Note: the PDK is modified. The flow below ran on ASAP7 with modified .lib files, in which the cells' delays, pin capacitances and power were randomly rescaled. The results are therefore not those of the original ASAP7. The other PDK files (.lef, .gds, wire RC) are unchanged.

--- src/rtl/lmsm_sequencer.sv ---
// Load/store-multiple sequencer: walks the register mask lowest-index first,
// issuing one memory access per selected register at consecutive addresses.
module lmsm_sequencer (
   input  logic        clk,
   input  logic        reset_n,
   input  logic        start,
   input  logic        is_store,
   input  logic [15:0] base_addr,
   input  logic [7:0]  reg_mask,
   input  logic        mem_ack,
   input  logic [15:0] mem_rdata,
   input  logic [15:0] rf_rdata,
   output logic        busy,
   output logic        stall,
   output logic        mem_req,
   output logic        mem_we,
   output logic [15:0] mem_addr,
   output logic [15:0] mem_wdata,
   output logic [2:0]  rf_addr,
   output logic        rf_we,
   output logic [15:0] rf_wdata,
   output logic        done,
   output logic [1:0]  dbg_state
);

   typedef enum logic [1:0] {
      IDLE   = 2'd0,
      ACCESS = 2'd1,
      DONE   = 2'd2
   } state_t;

   state_t      state, state_d;
   logic        is_store_q;
   logic [15:0] addr_ptr;
   logic [7:0]  rem_mask;
   logic [7:0]  mask_next;
   logic [2:0]  sel_idx;
   logic        load;
   logic        advance;

   // Handshake: mem_req/mem_addr/mem_we/mem_wdata are held while in ACCESS
   // and the access completes on any cycle where mem_req and mem_ack are both 1.

   always_comb begin
      sel_idx = 3'd0;
      for (int i = 7; i >= 0; i--) begin
         if (rem_mask[i]) sel_idx = 3'(i);
      end
      mask_next = rem_mask & ~(8'd1 << sel_idx);
   end

   always_ff @(posedge clk or negedge reset_n) begin
      if (!reset_n) state <= IDLE;
      else          state <= state_d;
   end

   always_ff @(posedge clk or negedge reset_n) begin
      if (!reset_n) begin
         is_store_q <= 1'b0;
         addr_ptr   <= 16'd0;
         rem_mask   <= 8'd0;
      end else if (load) begin
         is_store_q <= is_store;
         addr_ptr   <= base_addr;
         rem_mask   <= reg_mask;
      end else if (advance) begin
         rem_mask   <= mask_next;
         addr_ptr   <= addr_ptr + 16'd1;
      end
   end

   always_comb begin
      state_d   = state;
      load      = 1'b0;
      advance   = 1'b0;
      busy      = 1'b0;
      stall     = 1'b0;
      mem_req   = 1'b0;
      mem_we    = 1'b0;
      mem_addr  = 16'd0;
      mem_wdata = 16'd0;
      rf_addr   = 3'd0;
      rf_we     = 1'b0;
      rf_wdata  = 16'd0;
      done      = 1'b0;
      case (state)
         IDLE: begin
            // Gated with reset_n so no output rises while reset is held.
            stall = start & reset_n;
            if (start) begin
               if (reg_mask != 8'd0) begin
                  state_d = ACCESS;
                  load    = 1'b1;
               end else begin
                  state_d = DONE;
               end
            end
         end
         ACCESS: begin
            busy      = 1'b1;
            stall     = 1'b1;
            mem_req   = 1'b1;
            mem_we    = is_store_q;
            mem_addr  = addr_ptr;
            mem_wdata = rf_rdata;
            rf_addr   = sel_idx;
            if (mem_ack) begin
               advance  = 1'b1;
               rf_we    = ~is_store_q;
               rf_wdata = is_store_q ? 16'd0 : mem_rdata;
               if (mask_next == 8'd0) state_d = DONE;
            end
         end
         DONE: begin
            busy    = 1'b1;
            stall   = 1'b1;
            done    = 1'b1;
            state_d = IDLE;
         end
         default: state_d = IDLE;
      endcase
   end

   assign dbg_state = state;

endmodule

--- config.mk ---
export PLATFORM = asap7
export DESIGN_NAME = lmsm_sequencer
export DESIGN_NICKNAME = d
export VERILOG_FILES = /design/src/rtl/lmsm_sequencer.sv
export SDC_FILE = /design/constraint.sdc
export NUM_CORES = 1
export LEC_CHECK = 0
export ABC_AREA = 1
export BUFFER_PORTS_ARGS = -buffer_cell BUFx4_ASAP7_75t_R
export CAP_MARGIN = 20
export CORE_ASPECT_RATIO = 0.6
export CORE_MARGIN = 1.5
export CORE_UTILIZATION = 49
export CORNER = TC
export DETAILED_ROUTE_END_ITERATION = 16
export PLACE_DENSITY = 0.83
export SETUP_SLACK_MARGIN = 15.0
export SLEW_MARGIN = 20
export SYNTH_ARGS = -nofsm -noshare
export SYNTH_HDL_FRONTEND = slang
export SYNTH_SLANG_ARGS = --single-unit
export TC_NLDM_LIB_FILES = /design/modified/asap7sc7p5t_AO_RVT_TT_nldm_211120.lib /design/modified/asap7sc7p5t_INVBUF_RVT_TT_nldm_220122.lib /design/modified/asap7sc7p5t_OA_RVT_TT_nldm_211120.lib /design/modified/asap7sc7p5t_SIMPLE_RVT_TT_nldm_211120.lib /design/modified/asap7sc7p5t_SEQ_RVT_TT_nldm_220123.lib
export TNS_END_PERCENT = 100
--- constraint.sdc ---
# times in ps, capacitances in fF
create_clock -name clk -period 380 [get_ports clk]
set_input_delay 19 -clock clk [delete_from_list [all_inputs] [get_ports clk]]
set_output_delay 19 -clock clk [all_outputs]
set_load 1 [all_outputs]
--- asap7_excerpts/config.mk ---
# Excerpt of asap7/config.mk
# A value set with ?= is a default, which the design's own settings replace.
export DONT_USE_CELLS          = *x1p*_ASAP7* *xp*_ASAP7*
export DONT_USE_CELLS          += SDF* ICG*
export IO_PLACER_H             ?= M4
export IO_PLACER_V             ?= M5
export PLACE_DENSITY ?= 0.60
export MIN_ROUTING_LAYER       ?= M2
export MIN_CLK_ROUTING_LAYER   ?= M4
export MAX_ROUTING_LAYER       ?= M7
--- asap7_excerpts/tech.lef ---
# Excerpt of asap7/lef/asap7_tech_1x_201209.lef
LAYER M2
  TYPE ROUTING ;
  DIRECTION HORIZONTAL ;
  WIDTH 0.018 ;
  PITCH 0.045 0.036 ;
END M2
LAYER M3
  TYPE ROUTING ;
  DIRECTION VERTICAL ;
  PITCH 0.036 ;
  WIDTH 0.018 ;
END M3
LAYER M4
  TYPE ROUTING ;
  DIRECTION HORIZONTAL ;
  PITCH 0.048 ;
  WIDTH 0.024 ;
END M4
LAYER M5
  TYPE ROUTING ;
  DIRECTION VERTICAL ;
  PITCH 0.048 ;
  WIDTH 0.024 ;
END M5
LAYER M6
  TYPE ROUTING ;
  DIRECTION HORIZONTAL ;
  PITCH 0.064 ;
  WIDTH 0.032 ;
END M6
LAYER M7
  TYPE ROUTING ;
  DIRECTION VERTICAL ;
  PITCH 0.064 ;
  WIDTH 0.032 ;
  TYPE ROUTING ;
  DIRECTION VERTICAL ;
END M7
# Excerpt of asap7/lef/asap7sc7p5t_28_R_1x_220121a.lef
SITE asap7sc7p5t
  CLASS CORE ;
  SIZE 0.054 BY 0.270 ;
END asap7sc7p5t
--- asap7_excerpts/setRC.tcl ---
# Excerpt of asap7/setRC.tcl
# kohm/um and fF/um, for estimates until the routed wires are extracted.
set_layer_rc -layer M2 -resistance 4.62311E-02 -capacitance 1.84542E-01
set_layer_rc -layer M3 -resistance 3.63251E-02 -capacitance 1.53955E-01
set_layer_rc -layer M4 -resistance 2.03083E-02 -capacitance 1.89434E-01
set_layer_rc -layer M5 -resistance 1.93005E-02 -capacitance 1.71593E-01
set_layer_rc -layer M6 -resistance 1.18619E-02 -capacitance 1.76146E-01
set_layer_rc -layer M7 -resistance 1.25311E-02 -capacitance 1.47030E-01
set_wire_rc -signal -resistance 3.23151E-02 -capacitance 1.73323E-01
set_wire_rc -clock -resistance 5.13971E-02 -capacitance 1.44549E-01
--- asap7_excerpts/modified/cells.lib ---
/* modified .lib: these are not the original PDK's values */
/* Excerpt of the modified library that the flow read. It holds, for a selection of cell families,
   the type with the most instances after synthesis of run 1. It also covers part of the worst setup
   path after layout of run 1. Delay tables are given for some arcs of that path, cut to the rows
   and columns near its slews and loads. Where several tables fit an arc's edges, the slowest sets
   its delay; tables that set no delay on this path are left out. Further tables are examples, with
   their first few index points only. All files have the units and conditions of the first. Other
   cells, attributes and tables are omitted. */
/* /design/modified/asap7sc7p5t_AO_RVT_TT_nldm_211120.lib (modified) */
library (asap7sc7p5t_AO_RVT_TT_nldm_211120) {
  delay_model : table_lookup;
  capacitive_load_unit (1,ff);
  leakage_power_unit : "1pW";
  time_unit : "1ps";
  voltage_unit : "1V";
  nom_voltage : 0.7;
  lu_table_template (delay_template_7x7_x1) {
    variable_1 : input_net_transition;
    variable_2 : total_output_net_capacitance;
  }
  power_lut_template (power_template_7x7_x1) {
    variable_1 : input_transition_time;
    variable_2 : total_output_net_capacitance;
  }
  cell (AO21x1_ASAP7_75t_R) {
    area : 0.08748;
    leakage_power () {
      value : 53.3865;
    }
    pin (Y) {
      direction : output;
      function : "(A1 * A2) + (B)";
      timing () {
        related_pin : "B";
        timing_sense : positive_unate;
        timing_type : combinational;
        when : "(!A1 * A2)";
        cell_fall (delay_template_7x7_x1) {
          index_1 ("20, 40");
          index_2 ("0.72, 1.44");
          values ( \
            "32.2488, 36.2197", \
            "37.9136, 42.0184" \
          );
        }
      }
      internal_power () {
        related_pin : "B";
        when : "(!A1 * !A2)";
        rise_power (power_template_7x7_x1) {
          index_1 ("5, 10, 20");
          index_2 ("0.72, 1.44, 2.88");
          values ( \
            "0.114211, 0.118792, 0.122543", \
            "0.109511, 0.113833, 0.117721", \
            "0.104905, 0.108547, 0.113454" \
          );
        }
      }
    }
    pin (A1) {
      direction : input;
      capacitance : 0.45038;
      rise_capacitance : 0.45038;
      fall_capacitance : 0.443458;
    }
    pin (A2) {
      direction : input;
      capacitance : 0.461716;
      rise_capacitance : 0.461716;
      fall_capacitance : 0.461384;
    }
    pin (B) {
      direction : input;
      capacitance : 0.462297;
      rise_capacitance : 0.457253;
      fall_capacitance : 0.462297;
    }
  }
}
/* /design/modified/asap7sc7p5t_INVBUF_RVT_TT_nldm_220122.lib (modified) */
library (asap7sc7p5t_INVBUF_RVT_TT_nldm_211120) {
  lu_table_template (delay_template_7x7_x1) {
    variable_1 : input_net_transition;
    variable_2 : total_output_net_capacitance;
  }
  cell (BUFx2_ASAP7_75t_R) {
    area : 0.0729;
    leakage_power () {
      value : 60.0274;
    }
    pin (Y) {
      direction : output;
      function : "A";
    }
    pin (A) {
      direction : input;
      capacitance : 0.512908;
      rise_capacitance : 0.512908;
      fall_capacitance : 0.512861;
    }
  }
  cell (BUFx3_ASAP7_75t_R) {
    area : 0.08748;
    pin (Y) {
      direction : output;
      function : "A";
      timing () {
        related_pin : "A";
        timing_sense : positive_unate;
        timing_type : combinational;
        cell_rise (delay_template_7x7_x1) {
          index_1 ("40, 80, 160");
          index_2 ("1.44, 2.88");
          values ( \
            "44.5912, 48.8401", \
            "56.8689, 61.3491", \
            "72.9841, 77.9918" \
          );
        }
      }
    }
    pin (A) {
      direction : input;
      capacitance : 0.604406;
      rise_capacitance : 0.604406;
      fall_capacitance : 0.604383;
    }
  }
  cell (INVx1_ASAP7_75t_R) {
    area : 0.04374;
    leakage_power () {
      value : 20.9751;
    }
    pin (Y) {
      direction : output;
      function : "!A";
    }
    pin (A) {
      direction : input;
      capacitance : 0.681921;
      rise_capacitance : 0.681921;
      fall_capacitance : 0.681612;
    }
  }
  cell (INVx2_ASAP7_75t_R) {
    area : 0.05832;
    pin (Y) {
      direction : output;
      function : "!A";
      timing () {
        related_pin : "A";
        timing_sense : negative_unate;
        timing_type : combinational;
        cell_rise (delay_template_7x7_x1) {
          index_1 ("40, 80");
          index_2 ("2.88, 5.76");
          values ( \
            "24.1002, 33.3734", \
            "32.6911, 45.7204" \
          );
        }
      }
    }
    pin (A) {
      direction : input;
      capacitance : 1.31209;
      rise_capacitance : 1.31209;
      fall_capacitance : 1.31077;
    }
  }
}
/* /design/modified/asap7sc7p5t_OA_RVT_TT_nldm_211120.lib (modified) */
library (asap7sc7p5t_OA_RVT_TT_nldm_211120) {
  lu_table_template (delay_template_7x7_x1) {
    variable_1 : input_net_transition;
    variable_2 : total_output_net_capacitance;
  }
  cell (OAI21x1_ASAP7_75t_R) {
    area : 0.11664;
    leakage_power () {
      value : 58.8357;
    }
    pin (Y) {
      direction : output;
      function : "(!A1 * !A2) + (!B)";
      timing () {
        related_pin : "B";
        timing_sense : negative_unate;
        timing_type : combinational;
        when : "(!A1 * A2)";
        cell_fall (delay_template_7x7_x1) {
          index_1 ("10, 20, 40");
          index_2 ("0.72, 1.44, 2.88");
          values ( \
            "12.3674, 14.9719, 20.2883", \
            "15.6467, 18.9079, 24.41", \
            "20.1329, 24.4988, 31.5787" \
          );
        }
      }
    }
    pin (A1) {
      direction : input;
      capacitance : 0.956664;
      rise_capacitance : 0.956664;
      fall_capacitance : 0.943463;
    }
    pin (A2) {
      direction : input;
      capacitance : 0.819147;
      rise_capacitance : 0.819147;
      fall_capacitance : 0.819083;
    }
    pin (B) {
      direction : input;
      capacitance : 1.07559;
      rise_capacitance : 1.07375;
      fall_capacitance : 1.07559;
    }
  }
}
/* /design/modified/asap7sc7p5t_SIMPLE_RVT_TT_nldm_211120.lib (modified) */
library (asap7sc7p5t_SIMPLE_RVT_TT_nldm_211120) {
  lu_table_template (delay_template_7x7_x1) {
    variable_1 : input_net_transition;
    variable_2 : total_output_net_capacitance;
  }
  power_lut_template (power_template_7x7_x1) {
    variable_1 : input_transition_time;
    variable_2 : total_output_net_capacitance;
  }
  cell (AND3x1_ASAP7_75t_R) {
    area : 0.08748;
    leakage_power () {
      value : 60.456;
    }
    pin (Y) {
      direction : output;
      function : "(A * B * C)";
      timing () {
        related_pin : "C";
        timing_sense : positive_unate;
        timing_type : combinational;
        cell_rise (delay_template_7x7_x1) {
          index_1 ("10, 20, 40, 80");
          index_2 ("0.72, 1.44");
          values ( \
            "27.9271, 32.2307", \
            "29.9412, 34.2335", \
            "33.2784, 37.6761", \
            "38.3895, 42.8795" \
          );
        }
      }
      internal_power () {
        related_pin : "C";
        rise_power (power_template_7x7_x1) {
          index_1 ("5, 10");
          index_2 ("0.72, 1.44, 2.88");
          values ( \
            "0.0711509, 0.0742546, 0.0775905", \
            "0.0688111, 0.0717726, 0.0751285" \
          );
        }
      }
    }
    pin (A) {
      direction : input;
      capacitance : 0.666423;
      rise_capacitance : 0.665685;
      fall_capacitance : 0.666423;
    }
    pin (B) {
      direction : input;
      capacitance : 0.624907;
      rise_capacitance : 0.624907;
      fall_capacitance : 0.611444;
    }
    pin (C) {
      direction : input;
      capacitance : 0.624088;
      rise_capacitance : 0.624088;
      fall_capacitance : 0.609383;
    }
  }
  cell (NAND2x1_ASAP7_75t_R) {
    area : 0.08748;
    leakage_power () {
      value : 58.3907;
    }
    pin (Y) {
      direction : output;
      function : "(!A) + (!B)";
      timing () {
        related_pin : "A";
        timing_sense : negative_unate;
        timing_type : combinational;
        cell_rise (delay_template_7x7_x1) {
          index_1 ("5, 10, 20");
          index_2 ("0.72, 1.44, 2.88");
          values ( \
            "16.9147, 21.7463, 31.1702", \
            "19.7108, 24.701, 34.0934", \
            "25.6736, 30.5698, 40.0786" \
          );
        }
      }
    }
    pin (A) {
      direction : input;
      capacitance : 1.00999;
      rise_capacitance : 1.00999;
      fall_capacitance : 0.97305;
    }
    pin (B) {
      direction : input;
      capacitance : 1.01014;
      rise_capacitance : 1.00862;
      fall_capacitance : 1.01014;
    }
  }
  cell (NOR2x1_ASAP7_75t_R) {
    area : 0.08748;
    leakage_power () {
      value : 36.9283;
    }
    pin (Y) {
      direction : output;
      function : "(!A * !B)";
    }
    pin (A) {
      direction : input;
      capacitance : 1.07146;
      rise_capacitance : 1.03121;
      fall_capacitance : 1.07146;
    }
    pin (B) {
      direction : input;
      capacitance : 1.08838;
      rise_capacitance : 1.08838;
      fall_capacitance : 1.08574;
    }
  }
  cell (NOR2x2_ASAP7_75t_R) {
    area : 0.1458;
    pin (Y) {
      direction : output;
      function : "(!A * !B)";
      timing () {
        related_pin : "B";
        timing_sense : negative_unate;
        timing_type : combinational;
        cell_fall (delay_template_7x7_x1) {
          index_1 ("40, 80, 160");
          index_2 ("5.76, 11.52, 23.04");
          values ( \
            "42.6753, 59.3042, 89.5716", \
            "57.1598, 79.1974, 113.294", \
            "76.9401, 107.237, 152.613" \
          );
        }
      }
    }
    pin (A) {
      direction : input;
      capacitance : 2.06595;
      rise_capacitance : 1.99302;
      fall_capacitance : 2.06595;
    }
    pin (B) {
      direction : input;
      capacitance : 2.19439;
      rise_capacitance : 2.19439;
      fall_capacitance : 2.18657;
    }
  }
  cell (OR3x1_ASAP7_75t_R) {
    area : 0.08748;
    leakage_power () {
      value : 60.2598;
    }
    pin (Y) {
      direction : output;
      function : "(A) + (B) + (C)";
      timing () {
        related_pin : "A";
        timing_sense : positive_unate;
        timing_type : combinational;
        cell_rise (delay_template_7x7_x1) {
          index_1 ("5, 10, 20");
          index_2 ("0.72, 1.44, 2.88");
          values ( \
            "14.9013, 18.3288, 24.8424", \
            "16.778, 20.1991, 26.723", \
            "19.998, 23.4274, 29.9584" \
          );
        }
      }
    }
    pin (A) {
      direction : input;
      capacitance : 0.550103;
      rise_capacitance : 0.550103;
      fall_capacitance : 0.548153;
    }
    pin (B) {
      direction : input;
      capacitance : 0.514348;
      rise_capacitance : 0.503821;
      fall_capacitance : 0.514348;
    }
    pin (C) {
      direction : input;
      capacitance : 0.514614;
      rise_capacitance : 0.503105;
      fall_capacitance : 0.514614;
    }
  }
  cell (TIEHIx1_ASAP7_75t_R) {
    area : 0.04374;
    leakage_power () {
      value : 0.534868;
    }
    pin (H) {
      direction : output;
      function : "1";
    }
  }
}
/* /design/modified/asap7sc7p5t_SEQ_RVT_TT_nldm_220123.lib (modified) */
library (asap7sc7p5t_SEQ_RVT_TT_nldm_220123) {
  lu_table_template (delay_template_7x7) {
    variable_1 : input_net_transition;
    variable_2 : total_output_net_capacitance;
  }
  power_lut_template (passive_power_template_7x1) {
    variable_1 : input_transition_time;
  }
  cell (DFFASRHQNx1_ASAP7_75t_R) {
    area : 0.37908;
    leakage_power () {
      value : 126.964;
    }
    pin (QN) {
      direction : output;
      function : "IQN";
      timing () {
        related_pin : "CLK";
        timing_sense : non_unate;
        timing_type : rising_edge;
        cell_rise (delay_template_7x7) {
          index_1 ("80, 160");
          index_2 ("2.88, 5.76");
          values ( \
            "91.0918, 106.468", \
            "102.792, 118.171" \
          );
        }
      }
    }
    pin (CLK) {
      direction : input;
      capacitance : 0.476786;
      rise_capacitance : 0.476786;
      fall_capacitance : 0.474929;
      internal_power () {
        when : "(!D * !RESETN * !SETN * !QN)";
        rise_power (passive_power_template_7x1) {
          index_1 ("5, 10");
          values ( \
            "0.157538, 0.155824" \
          );
        }
      }
    }
    pin (D) {
      direction : input;
      capacitance : 0.578529;
      rise_capacitance : 0.578529;
      fall_capacitance : 0.575518;
    }
    pin (RESETN) {
      direction : input;
      capacitance : 0.761984;
      rise_capacitance : 0.761984;
      fall_capacitance : 0.759444;
    }
    pin (SETN) {
      direction : input;
      capacitance : 1.11183;
      rise_capacitance : 1.10956;
      fall_capacitance : 1.11183;
    }
    ff (IQN,IQNN) {
      clear : "!SETN";
      clocked_on : "CLK";
      next_state : "!D";
      preset : "!RESETN";
    }
  }
}
Results with the modified .lib:
# The excerpt's cells in the synthesized netlist of run 1
# synth_cells_by_type
cell	n	total_area_um2
AND3x1	58	5.074
INVx1	36	1.575
DFFASRHQNx1	27	10.235
AO21x1	22	1.925
BUFx2	19	1.385
OAI21x1	13	1.516
NOR2x1	11	0.962
NAND2x1	7	0.612
OR3x1	7	0.612
INVx2	2	0.117
NOR2x2	1	0.146
TIEHIx1	1	0.044
types not in the excerpt (14)	73	8.209
total	277	32.411

# Worst setup path after layout of run 1, arc by arc
# With extracted wires. A load is pins plus wire; the timer also models wire resistance, so a delay can differ from the table's value at that load.
# layout_path_start
kind	flip-flop to flip-flop
launch_clk_at_ps	98.6
# layout_arcs
cell	arc	edges	input_wire_delay_ps	input_slew_ps	fanout	output_load_fF	cell_delay_ps	out_arrival_ps
DFFASRHQNx1	CLK to QN	rise to rise	0.0	89.1	5	5.21	104.6	203.3
BUFx3	A to Y	rise to rise	0.4	66.2	2	2.15	54.8	258.4
AND3x1	C to Y	rise to rise	0.1	21.9	1	1.20	33.1	291.6
OA21x2	B to Y	rise to rise	0.2	19.6	7	8.15	50.0	341.7
NOR2x2	B to Y	rise to fall	1.3	53.5	7	6.02	48.2	391.2
INVx2	A to Y	fall to rise	0.5	53.9	4	3.12	27.9	419.6
OAI21x1	B to Y	rise to fall	0.2	32.5	1	0.64	18.0	437.8
AO21x1	B to Y	fall to fall	0.0	20.9	1	1.30	35.7	473.5
OAI21x1	B to Y	fall to rise	0.1	19.3	1	0.76	12.6	486.3
# layout_path_end
arrival_time_ps	486.3
t_required_ps	454.0
setup_slack_ps	-32.3

Results with the modified .lib:
==> results of run 1 <==
[flip-flops by register name, indices dropped and copies added, names as in the netlist]
register / count
rem_mask: 8
dbg_state: 2
is_store_q: 1
addr_ptr: 16
[kinds of logic after synthesis]
logic type	after synthesis	share of synthesized area
AOI/OAI and AO/OA	72	0.249
buffers and inverters	60	0.108
DFF	27	0.316
other	1	0.00135
and+or+nand+nor	117	0.326
[metal layers]
| layer | share of wire | track usage |
|---|---|---|
| M7 | 0 | 0 |
| M6 | 0 | 0 |
| M5 | 0.038 | 0.0262 |
| M4 | 0.16 | 0.0398 |
| M3 | 0.44 | 0.195 |
| M2 | 0.36 | 0.265 |
[power by group through the flow]
stage               registers, W  clock network (W)  logic [W]
floorplan               0.000112                  0   0.000360
global placement        0.000126                  0   0.000487
detailed placement      0.000127                  0   0.000491
CTS                     0.000125          0.0000351   0.000609
global route            0.000121          0.0000375   0.000683
finish                  0.000119          0.0000361   0.000661
[worst reg2reg max path: cells and delay by family (launching register included)]
kind	cells	stage delay (ps)
DFF	1	105
and+or+nand+nor	2	83
AOI/OAI and AO/OA	4	117
buffers and inverters	2	84
[worst max-delay path by stage]
stage,depth (start not counted),slack (ps),endpoint,from
floorplan,6,19,addr_ptr[11],dbg_state[0]
global placement,7,14,addr_ptr[12],addr_ptr[1]
detailed placement,7,10,rem_mask[4],dbg_state[0]
CTS,8,-19,rem_mask[4],dbg_state[1]
global route,8,-39,rem_mask[6],dbg_state[1]
finish,8,-32,rem_mask[6],dbg_state[1]
[Yosys cell counts, types with 5 or more instances]
cell	n
AND3x1	58
NAND2x1	7
AOI22x1	5
INVx1	36
OA21x2	7
OR4x1	6
AND2x2	20
DFFASRHQNx1	27
BUFx2	19
AOI21x1	10
AO21x1	22
OAI21x1	13
OR3x1	7
AO221x1	5
NOR2x1	11
[area by class of cell]
type,count,area [um^2],area share
Clock buffer,3,0.219,0.00396
Clock inverter,1,0.0583,0.00106
Inverter,38,1.79,0.0325
Multi-Input combinational cell,191,19.1,0.345
Sequential cell,27,10.2,0.185
Tap cell,44,1.28,0.0232
Tie cell,27,1.18,0.0214
Timing Repair Buffer,196,21.4,0.388
[placed cells by master, fill, tap and decap left out, types with 3 or more instances in the layout]
cell type    instances
BUFx6f              55
AO221x1              5
INVx1               30
BUFx3               22
BUFx4               68
OAI21x1             13
NOR2x1              11
AOI21x1             10
AND3x1              58
AO22x1               4
BUFx2               44
AO32x1               3
INVx2                8
AO21x1              21
DFFASRHQNx1         27
AND4x1               4
AND2x2              18
AOI22x1              5
OR3x1                7
OR4x1                6
TIEHIx1             27
OA21x2               7
BUFx4f               7
NAND2x1              6
[per-stage QoR]
stage | setup WS, ps | hold slack (ps) | setup TNS, ps | util
2_1_floorplan | 19.1 | -4.07 | 0 | -
3_3_place_gp | 14.1 | 70.1 | 0 | 0.738
3_5_place_dp | 10.1 | 71.1 | 0 | 0.738
4_1_cts | -19.3 | 0.152 | -313 | 0.864
5_1_grt | -39.4 | 1.24 | -1561 | 0.888
6_report | -32.3 | 7.06 | -973 | 0.888
[timing repair]
item / in CTS / in global routing
setup endpoints to repair: 65 / 84
hold endpoints to repair: 52 / 5
setup buffers: 21 / 4
gates resized for setup: 110 / 21
hold buffers: 35 / 5
gates cloned: 4 / 1
pin swaps: 10 / 12
==> out/results.tsv, run 1 <==
stage	metric	value	unit
hold_path	worst min path class	in2reg	
timing	Pins Over Slew Limit	0	
timing	highest clock rate	2430	MHz
timing	Fin. Hold Viols	0	
synthesis	area share of the largest cell type after synthesis	0.316	
synthesis	Most used DFF post-synth	DFFASRHQNx1	
route	via/cell ratio	7.08	
critical_path	Critical Path Fanout Max	7	
clocking	Longest Clk Path Bufs	2	
timing	Worst Skew	13.4	ps
floorplanning	Die ar.	126	um^2
floorplanning	Cell Rows	22	
status	failing checks	negative setup slack	
pwr	sequential share of power	0.145	
synthesis	Syn Inst Count	277	
pwr	Comb pwr share	0.810	
final_layout	Area Overhead vs Synth	70.4	%
floorplanning	Core Box Area	62.2	um^2
clocking	CTS clock-pin slew for the worst setup and hold paths	89	ps
pwr	leakage	25.6	nW
hold_path	Worst Hold Depth	3	
timing	final setup fails	70	
pwr	Sw Share	0.451	
final_layout	fill count	251	
route	routed wl M3	520	um
route	initial drt markers	88	
pwr	Design Power	0.000816	W
floorplanning	I/O Pins	120	
final_layout	final net count	545	
clocking	CTS H-tree depth	1	
final_layout	share of layout cells above drive strength 1	0.507	
pwr	IR drop worst, VDD	12.0	mV
synthesis	Avg Cell Area, Syn	0.117	um^2
critical_path	cell mode on critical path	OAI21x1	
route	Wirelength per Cell	2.24	um
critical_path	slowest CP cell	DFFASRHQNx1	
global_routing	vias in the first global route	3222	
pwr	Int Power	0.000448	W
route	M2 wire length	421	um
pwr	pwr dens	14800	nW/um^2
hold_path	Hold Path Origin	reg_mask[1]	
route	wirelength, routed	1180	um
critical_path	CP cell instances	BUFx3 > AND3x1 > OA21x2 > NOR2x2 > INVx2 > OAI21x1 > AO21x1 > OAI21x1	
synthesis	Yosys cell types	26	
pwr	clock share of power	0.044	
job	MaxCap Viol Count	0	
final_layout	fin cells	527	
critical_path	CP peak stage delay	105	ps
critical_path	WP data arrival	486	ps
hold_path	hold path endpoint	rem_mask[1]	
route	Via Count	3732	
placement	dpl cells	453	
clocking	CTS tree	done	
floorplanning	Initial Util	0.521	
critical_path	crit path kind	reg2reg	
floorplanning	die extent in x	13.5	um
global_routing	pin count of the biggest net entering global routing	34	
timing	final worst slack	-32.3	ps
critical_path	Worst Setup End Kind	flip-flop	
clocking	total clock sinks	27	
critical_path	Reg2Reg Setup Slack	-32	ps
floorplanning	die height	9.30	um
pwr	P_sw	0.000368	W
synthesis	Post-synth ARST share	1.00	
final_layout	Final Cell Area	55.2	um^2
critical_path	CP required	454	ps
placement	Port Buffer Count	119	
final_layout	Ant. Diodes	0	
synthesis	yosys warns	1	
global_routing	gr ovfl total	0	
timing	Final min period	412	ps
placement	gpl congestion	0.541	
route	DRC	0	
critical_path	RR Startpoint	dbg_state[1]	
global_routing	Total GRT Usage	0.108	
timing	RSZ-0062 raised after global routing	yes	
synthesis	synthesized area	32.4	um^2
timing	Slew HR	0.526	
status	status	finished, violations left	
critical_path	worst r2r dst	rem_mask[6]	
placement	Placement Cell Area	45.9	um^2
clocking	TritonCTS buffer count	3	
synthesis	largest cells by area after synthesis	DFFASRHQNx1 (32%), AND3x1 (16%), AO21x1 (5.9%), AND2x2 (5.4%), INVx1 (4.9%)	
critical_path	CP bufs+invs	2	
synthesis	Synth Register Bits	27	
critical_path	Worst Reg-to-Reg Cells	8	
route	M4 WL post-DR	195	um
clocking	Clk Latency, worst-skew pair	100	ps
timing	Worst Max-Slew Pin Slew	152	ps
critical_path	element type at the critical path start	flip-flop	
global_routing	first-pass GRT wire length	1740	um
timing	Tcrit/Tclk final	1.08	
clocking	Root Buffer	BUFx2	
route	TritonRoute pass-1 iters	3	
synthesis	area leader, netlist	DFFASRHQNx1	
critical_path	CP top delay family	compound AO/OA/AOI/OAI gates	
route	Final ANT Viol Nets	0	
synthesis	Seq/Total Area, Yosys	0.316	
placement	hpwl dp	804	um
Power figures use the tool's default switching activity.
==> run 2: changes to the inputs <==
--- a/config.mk
+++ b/config.mk
@@ -8,12 +8,14 @@
 export ABC_AREA = 1
 export BUFFER_PORTS_ARGS = -buffer_cell BUFx4_ASAP7_75t_R
 export CAP_MARGIN = 20
+export CELL_PAD_IN_SITES_DETAIL_PLACEMENT = 0
+export CELL_PAD_IN_SITES_GLOBAL_PLACEMENT = 2
 export CORE_ASPECT_RATIO = 0.6
 export CORE_MARGIN = 1.5
-export CORE_UTILIZATION = 49
+export CORE_UTILIZATION = 28
 export CORNER = TC
 export DETAILED_ROUTE_END_ITERATION = 16
-export PLACE_DENSITY = 0.83
+export PLACE_DENSITY_LB_ADDON = 0.1
 export SETUP_SLACK_MARGIN = 15.0
 export SLEW_MARGIN = 20
 export SYNTH_ARGS = -nofsm -noshare
Results with the modified .lib:
==> run 2 against run 1 <==
  * Clock power is 23% higher
  * Critical endpoint is now rf_wdata[4]
  * First-iteration DRC count is 22% higher
  * Cell count increased by 2.3%
  * Worst setup slack improved by 12 ps
  * Via count is 8.8% lower
  * Routed wire length decreased by 6.4%
  * Largest power group unchanged
  * Cell area decreased by 2.4%
  * Hold slack lost 6.5 ps
  * Clock skew fell by 7.1 ps
  * Clock-buffer cell count is 1 higher
  * Combinational power fell by 9.4%
  * Highest routed layer unchanged
  * The flow still finishes with violations (negative setup slack)
  * Total power down 5.9%
==> out/results.tsv, run 2 (same netlist as run 1, synthesis figures left out) <==
stage	metric	value	unit
pwr	leakage	23.7	nW
global_routing	Total GRT Usage	0.0699	
status	status	finished, violations left	
timing	Worst Skew	6.33	ps
route	initial drt markers	107	
floorplanning	Initial Util	0.289	
global_routing	vias in the first global route	3108	
global_routing	gr ovfl total	0	
timing	final setup fails	65	
global_routing	GR Util M2	0.180	
timing	hold slack final	0.581	ps
global_routing	GR Util M4	0.0273	
final_layout	final net count	541	
critical_path	Critical Path Fanout Max	6	
clocking	total clock sinks	27	
global_routing	first-pass GRT wire length	1690	um
timing	Final min period	400	ps
timing	Slew HR	0.501	
clocking	CTS tree	done	
placement	hpwl dp	866	um
route	DRC	0	
critical_path	CP cell instances	BUFx6f > AND3x4 > BUFx12f > AND3x1 > BUFx6f	
floorplanning	die extent in x	16.9	um
placement	Port Buffer Count	119	
critical_path	crit path kind	reg2out	
timing	final worst slack	-20.0	ps
critical_path	cell mode on critical path	BUFx6f	
critical_path	slowest CP cell	DFFASRHQNx1	
hold_path	worst min path class	in2reg	
floorplanning	Cell Rows	30	
critical_path	element type at the critical path start	flip-flop	
final_layout	share of layout cells above drive strength 1	0.507	
pwr	pwr dens	14200	nW/um^2
final_layout	fin cells	539	
placement	dpl cells	473	
clocking	Root Buffer	BUFx4	
route	via/cell ratio	6.31	
timing	Pins Over Slew Limit	0	
global_routing	pin count of the biggest net entering global routing	28	
final_layout	most common cell after layout, fill and taps aside	BUFx4	
global_routing	Top Usage Layer GRT	M2	
pwr	Design Power	0.000767	W
final_layout	commonest non-fill, non-tap cells in the layout	BUFx4 (102), AND3x1 (58), BUFx2 (38)	
job	MaxCap Viol Count	0	
critical_path	CP peak stage delay	78	ps
timing	highest clock rate	2500	MHz
floorplanning	Die ar.	191	um^2
clocking	TritonCTS buffer count	3	
final_layout	fill count	619	
timing	Worst Max-Slew Pin Slew	160	ps
clocking	Longest Clk Path Bufs	2	
route	Wirelength per Cell	2.05	um
floorplanning	Core Box Area	112	um^2
route	wirelength, routed	1110	um
route	TritonRoute pass-1 iters	5	
timing	Fin. Hold Viols	0	
final_layout	Area Overhead vs Synth	66.3	%
final_layout	Largest Register	addr_ptr	
floorplanning	die height	11.3	um
clocking	CTS H-tree depth	1	
clocking	CTS clock-pin slew for the worst setup and hold paths	52	ps
timing	RSZ-0062 raised after global routing	yes	
placement	worst slack, placed	8.98	ps
floorplanning	I/O Pins	120	
critical_path	CP required	361	ps
timing	Tcrit/Tclk final	1.05	
status	failing checks	negative setup slack	
critical_path	Reg2Reg Setup Slack	-19	ps
final_layout	Ant. Diodes	0	
route	Final ANT Viol Nets	0	
route	Via Count	3403	
placement	gpl congestion	0.530	
pwr	IR drop worst, VDD	2.87	mV
final_layout	max reg flops	16	
critical_path	Worst Setup End Kind	output pin	
clocking	Clk Latency, worst-skew pair	101	ps
critical_path	WP data arrival	381	ps
global_routing	M3 Resource Use GR	0.117	
run 2: cell types whose count changed in the layout (fill, tap and decap cells not counted), moves of 2 or more:
| cell | delta |
|---|---|
| AND2x2 | +2 |
| AND2x4 | -2 |
| BUFx2 | -6 |
| BUFx3 | +6 |
| BUFx4 | +34 |
| BUFx4f | -3 |
| BUFx6f | -31 |
run 2: what timing repair did:
| item | in CTS | in global routing |
|---|---|---|
| setup buffers | 15 | 8 |
| cloned | 3 | 0 |
| hold buffers | 37 | 0 |
| pin swaps | 15 | 9 |
| endpoints found under the setup margin | 59 | 82 |
| endpoints found under the hold margin | 52 | 0 |
| gates resized for setup | 62 | 3 |
run 2: critical path: cells and delay by family, from the launching register on:
kind / cells / cell delay (ps)
AND/OR/NAND/NOR: 2 / 79
buffers and inverters: 3 / 118
flip-flops: 1 / 78
run 2: power by group:
group	switching [W]	internal, W
registers	0.0000424	0.0000813
logic	0.000276	0.000323
clock network	0.0000271	0.0000173
run 2: final timing paths:
check,start,to,cells past startpoint
worst min register to register,addr_ptr[6],addr_ptr[6],1
min in group asynchronous,reset_n,rem_mask[5],3
max in group asynchronous,reset_n,addr_ptr[8],3
worst max register to register,dbg_state[1],addr_ptr[7],7
worst max-delay path,dbg_state[1],rf_wdata[4],5
worst min-delay path,reg_mask[1],rem_mask[1],3
run 2: cell type report:
class	instances	area, um^2	area share
inverters	38	1.81	0.0335
tie cells	27	1.18	0.0219
multi-input cells	189	18.8	0.349
clock buffers	4	0.379	0.00703
flip-flops and latches	27	10.2	0.190
repair buffers	194	19.7	0.366
well taps	60	1.75	0.0325
run 2: through the flow:
| stage | utilization | instance area (um^2) | setup TNS (ps) |
|---|---|---|---|
| global route | 0.481 | 53.9 | -1606 |
| global placement | 0.419 | 46.9 | 0 |
| detailed placement | 0.419 | 46.9 | 0 |
| CTS | 0.474 | 53.1 | -786 |
| finish | 0.481 | 53.9 | -659 |
| floorplan | - | 33.5 | 0 |
run 2: per-layer routing:
metal / share of wire / wire [um]
M5: 0.043 / 48
M2: 0.44 / 491
M7: 0 / 0
M4: 0.13 / 139
M3: 0.39 / 427
M6: 0 / 0
==> run 3: changes to the inputs <==
--- a/config.mk
+++ b/config.mk
@@ -10,7 +10,6 @@
 export CAP_MARGIN = 20
 export CELL_PAD_IN_SITES_DETAIL_PLACEMENT = 0
 export CELL_PAD_IN_SITES_GLOBAL_PLACEMENT = 2
-export CORE_ASPECT_RATIO = 0.6
 export CORE_MARGIN = 1.5
 export CORE_UTILIZATION = 28
 export CORNER = TC
Results with the modified .lib:
==> run 3 against run 2 <==
  * Die area fell by 1.1%
  * Via count rose by 0.79%
  * The run still ends with negative setup slack unresolved
  * Sequential share of layout area fell by 0.68 points
  * Largest power group unchanged
  * Cell count rose by 4.5%
  * Non-clock buffer count rose by 5
  * Register-to-register slack improved by 26 ps
  * Worst setup slack got worse by 0.52 ps
  * Critical endpoint is now stall
  * Routed wire length barely moved
  * Clock-buffer cell count fell by 1
  * Sequential power rose by 3%
  * Maximum frequency fell by 0.13%
  * First-iteration DRC count fell by 17%
==> out/results.tsv, run 3 (same netlist as run 1, synthesis figures left out) <==
stage	metric	value	unit
status	status	finished, violations left	
timing	final worst slack	-20.6	ps
global_routing	first-pass GRT wire length	1710	um
critical_path	Critical Path Fanout Max	6	
final_layout	commonest non-fill, non-tap cells in the layout	BUFx4 (95), AND3x1 (57), BUFx2 (39)	
route	DRC	0	
floorplanning	Die ar.	189	um^2
route	Via Count	3430	
placement	Placement Cell Area	47.5	um^2
timing	Fin. Hold Viols	0	
route	initial drt markers	89	
global_routing	pin count of the biggest net entering global routing	28	
final_layout	Ant. Diodes	0	
final_layout	share of layout cells above drive strength 1	0.515	
critical_path	worst r2r dst	dbg_state[1]	
final_layout	fill count	614	
route	M2 wire length	469	um
timing	Worst Max-Slew Pin Slew	176	ps
floorplanning	die height	13.8	um
hold_path	worst min path class	in2reg	
floorplanning	Cell Rows	39	
route	TritonRoute pass-1 iters	3	
timing	Final min period	401	ps
timing	final setup fails	44	
global_routing	vias in the first global route	3206	
placement	Port Buffer Count	119	
critical_path	Worst Reg-to-Reg Cells	10	
route	routed wl M3	486	um
critical_path	CP required	361	ps
route	Wirelength per Cell	1.96	um
timing	Pins Over Slew Limit	0	
route	wirelength, routed	1110	um
clocking	total clock sinks	27	
final_layout	fin cells	563	
route	via/cell ratio	6.09	
critical_path	Reg2Reg Setup Slack	7	ps
final_layout	final net count	547	
final_layout	max reg flops	16	
final_layout	Final Cell Area	55.9	um^2
placement	gpl congestion	0.533	
placement	dpl cells	493	
route	M4 WL post-DR	107	um
timing	hold slack final	2.84	ps
placement	hpwl dp	823	um
critical_path	WP data arrival	382	ps
critical_path	Worst Setup End Kind	output pin	
clocking	CTS H-tree depth	1	
final_layout	Area Overhead vs Synth	72.5	%
critical_path	crit path kind	reg2out	
clocking	CTS tree	done	
route	Final ANT Viol Nets	0	
clocking	TritonCTS buffer count	3	
clocking	Longest Clk Path Bufs	2	
pwr	Design Power	0.000799	W
critical_path	element type at the critical path start	flip-flop	
status	failing checks	negative setup slack	
clocking	Root Buffer	BUFx4	
critical_path	CP Launch Point	dbg_state[1]	
final_layout	Largest Register	addr_ptr	
timing	Tcrit/Tclk final	1.05	
final_layout	most common cell after layout, fill and taps aside	BUFx4	
pwr	IR drop worst, VDD	5.65	mV
critical_path	critical path endpoint	stall	
placement	worst slack, placed	-22.9	ps
timing	RSZ-0062 raised after global routing	yes	
clocking	Clk Latency, worst-skew pair	101	ps
critical_path	RR Startpoint	rem_mask[7]	
floorplanning	I/O Pins	120	
job	MaxCap Viol Count	0	
clocking	CTS clock-pin slew for the worst setup and hold paths	52	ps
timing	Worst Skew	6.49	ps
pwr	pwr dens	14300	nW/um^2
floorplanning	Initial Util	0.286	
floorplanning	die extent in x	13.8	um
timing	Slew HR	0.449	
global_routing	gr ovfl total	0	
pwr	leakage	25.0	nW
global_routing	Total GRT Usage	0.0677	
floorplanning	Core Box Area	113	um^2
timing	highest clock rate	2500	MHz
==> run 3: cell count changes in the layout (fill, tap and decap cells not counted), moves of 2 or more <==
cell     change
AND2x4       +4
BUFx4        -7
BUFx6f      +10
AND2x2       -4
BUFx12f      +2
INVx2        +2
BUFx4f       -3
==> run 3: where the power goes <==
| part | switching [W] | internal (W) |
|---|---|---|
| registers | 0.0000463 | 0.0000813 |
| clock network | 0.0000270 | 0.0000152 |
| logic | 0.000279 | 0.000350 |
| total | 0.000353 | 0.000446 |
==> run 3: worst min-delay path by stage <==
| stage | startpoint | endpoint | slack (ps) | cells past startpoint |
|---|---|---|---|---|
| finish | reg_mask[1] | rem_mask[1] | 3 | 3 |
| global route | reg_mask[4] | rem_mask[4] | 2 | 4 |
| CTS | reg_mask[1] | rem_mask[1] | 3 | 3 |
| detailed placement | addr_ptr[1] | addr_ptr[1] | 71 | 1 |
| global placement | addr_ptr[1] | addr_ptr[1] | 72 | 1 |
| floorplan | reset_n | addr_ptr[0] | -4 | 0 |
==> run 3: timing repair <==
| item | in CTS | in global routing |
|---|---|---|
| endpoints found under the setup margin | 62 | 68 |
| hold buffers | 38 | 0 |
| gates resized for setup | 83 | 12 |
| setup buffers | 22 | 1 |
| hold endpoints to repair | 52 | 0 |
| pin swaps | 15 | 11 |
| gates cloned | 4 | 2 |
==> run 3: final cells by class <==
| type | instances | area [um^2] | share of cell area |
|---|---|---|---|
| sequential | 27 | 10.2 | 0.183 |
| inverter | 38 | 1.81 | 0.0323 |
| clock buffer | 3 | 0.306 | 0.00548 |
| tap | 78 | 2.27 | 0.0407 |
| multi-input combinational | 190 | 19.1 | 0.342 |
| clock inverter | 1 | 0.0583 | 0.00104 |
| tie | 27 | 1.18 | 0.0211 |
| timing repair buffer | 199 | 20.9 | 0.374 |
==> run 3: layer usage <==
layer  GRT usage  share of wire  vias to the layer above
M7             0              0                        -
M6             0              0                        0
M2         0.162           0.42                     1810
M5        0.0179          0.038                        0
M1             -              -                     1345
M4        0.0242          0.097                       51
M3         0.126           0.44                      224
==> run 3: metrics by stage <==
step	utilization	TNS, ps
2_1_floorplan	-	0
4_1_cts	0.488	-370
3_5_place_dp	0.420	-27.8
5_1_grt	0.494	-1006
3_3_place_gp	0.420	-13.7
6_report	0.494	-395
==> run 3: worst max-delay path, cell delays in order, from the launching register on <==
cell and delay, ps:
DFFASRHQNx1 96, BUFx6f 57, AND2x4 33, OR2x2 29
AO21x1 32, BUFx6f 34
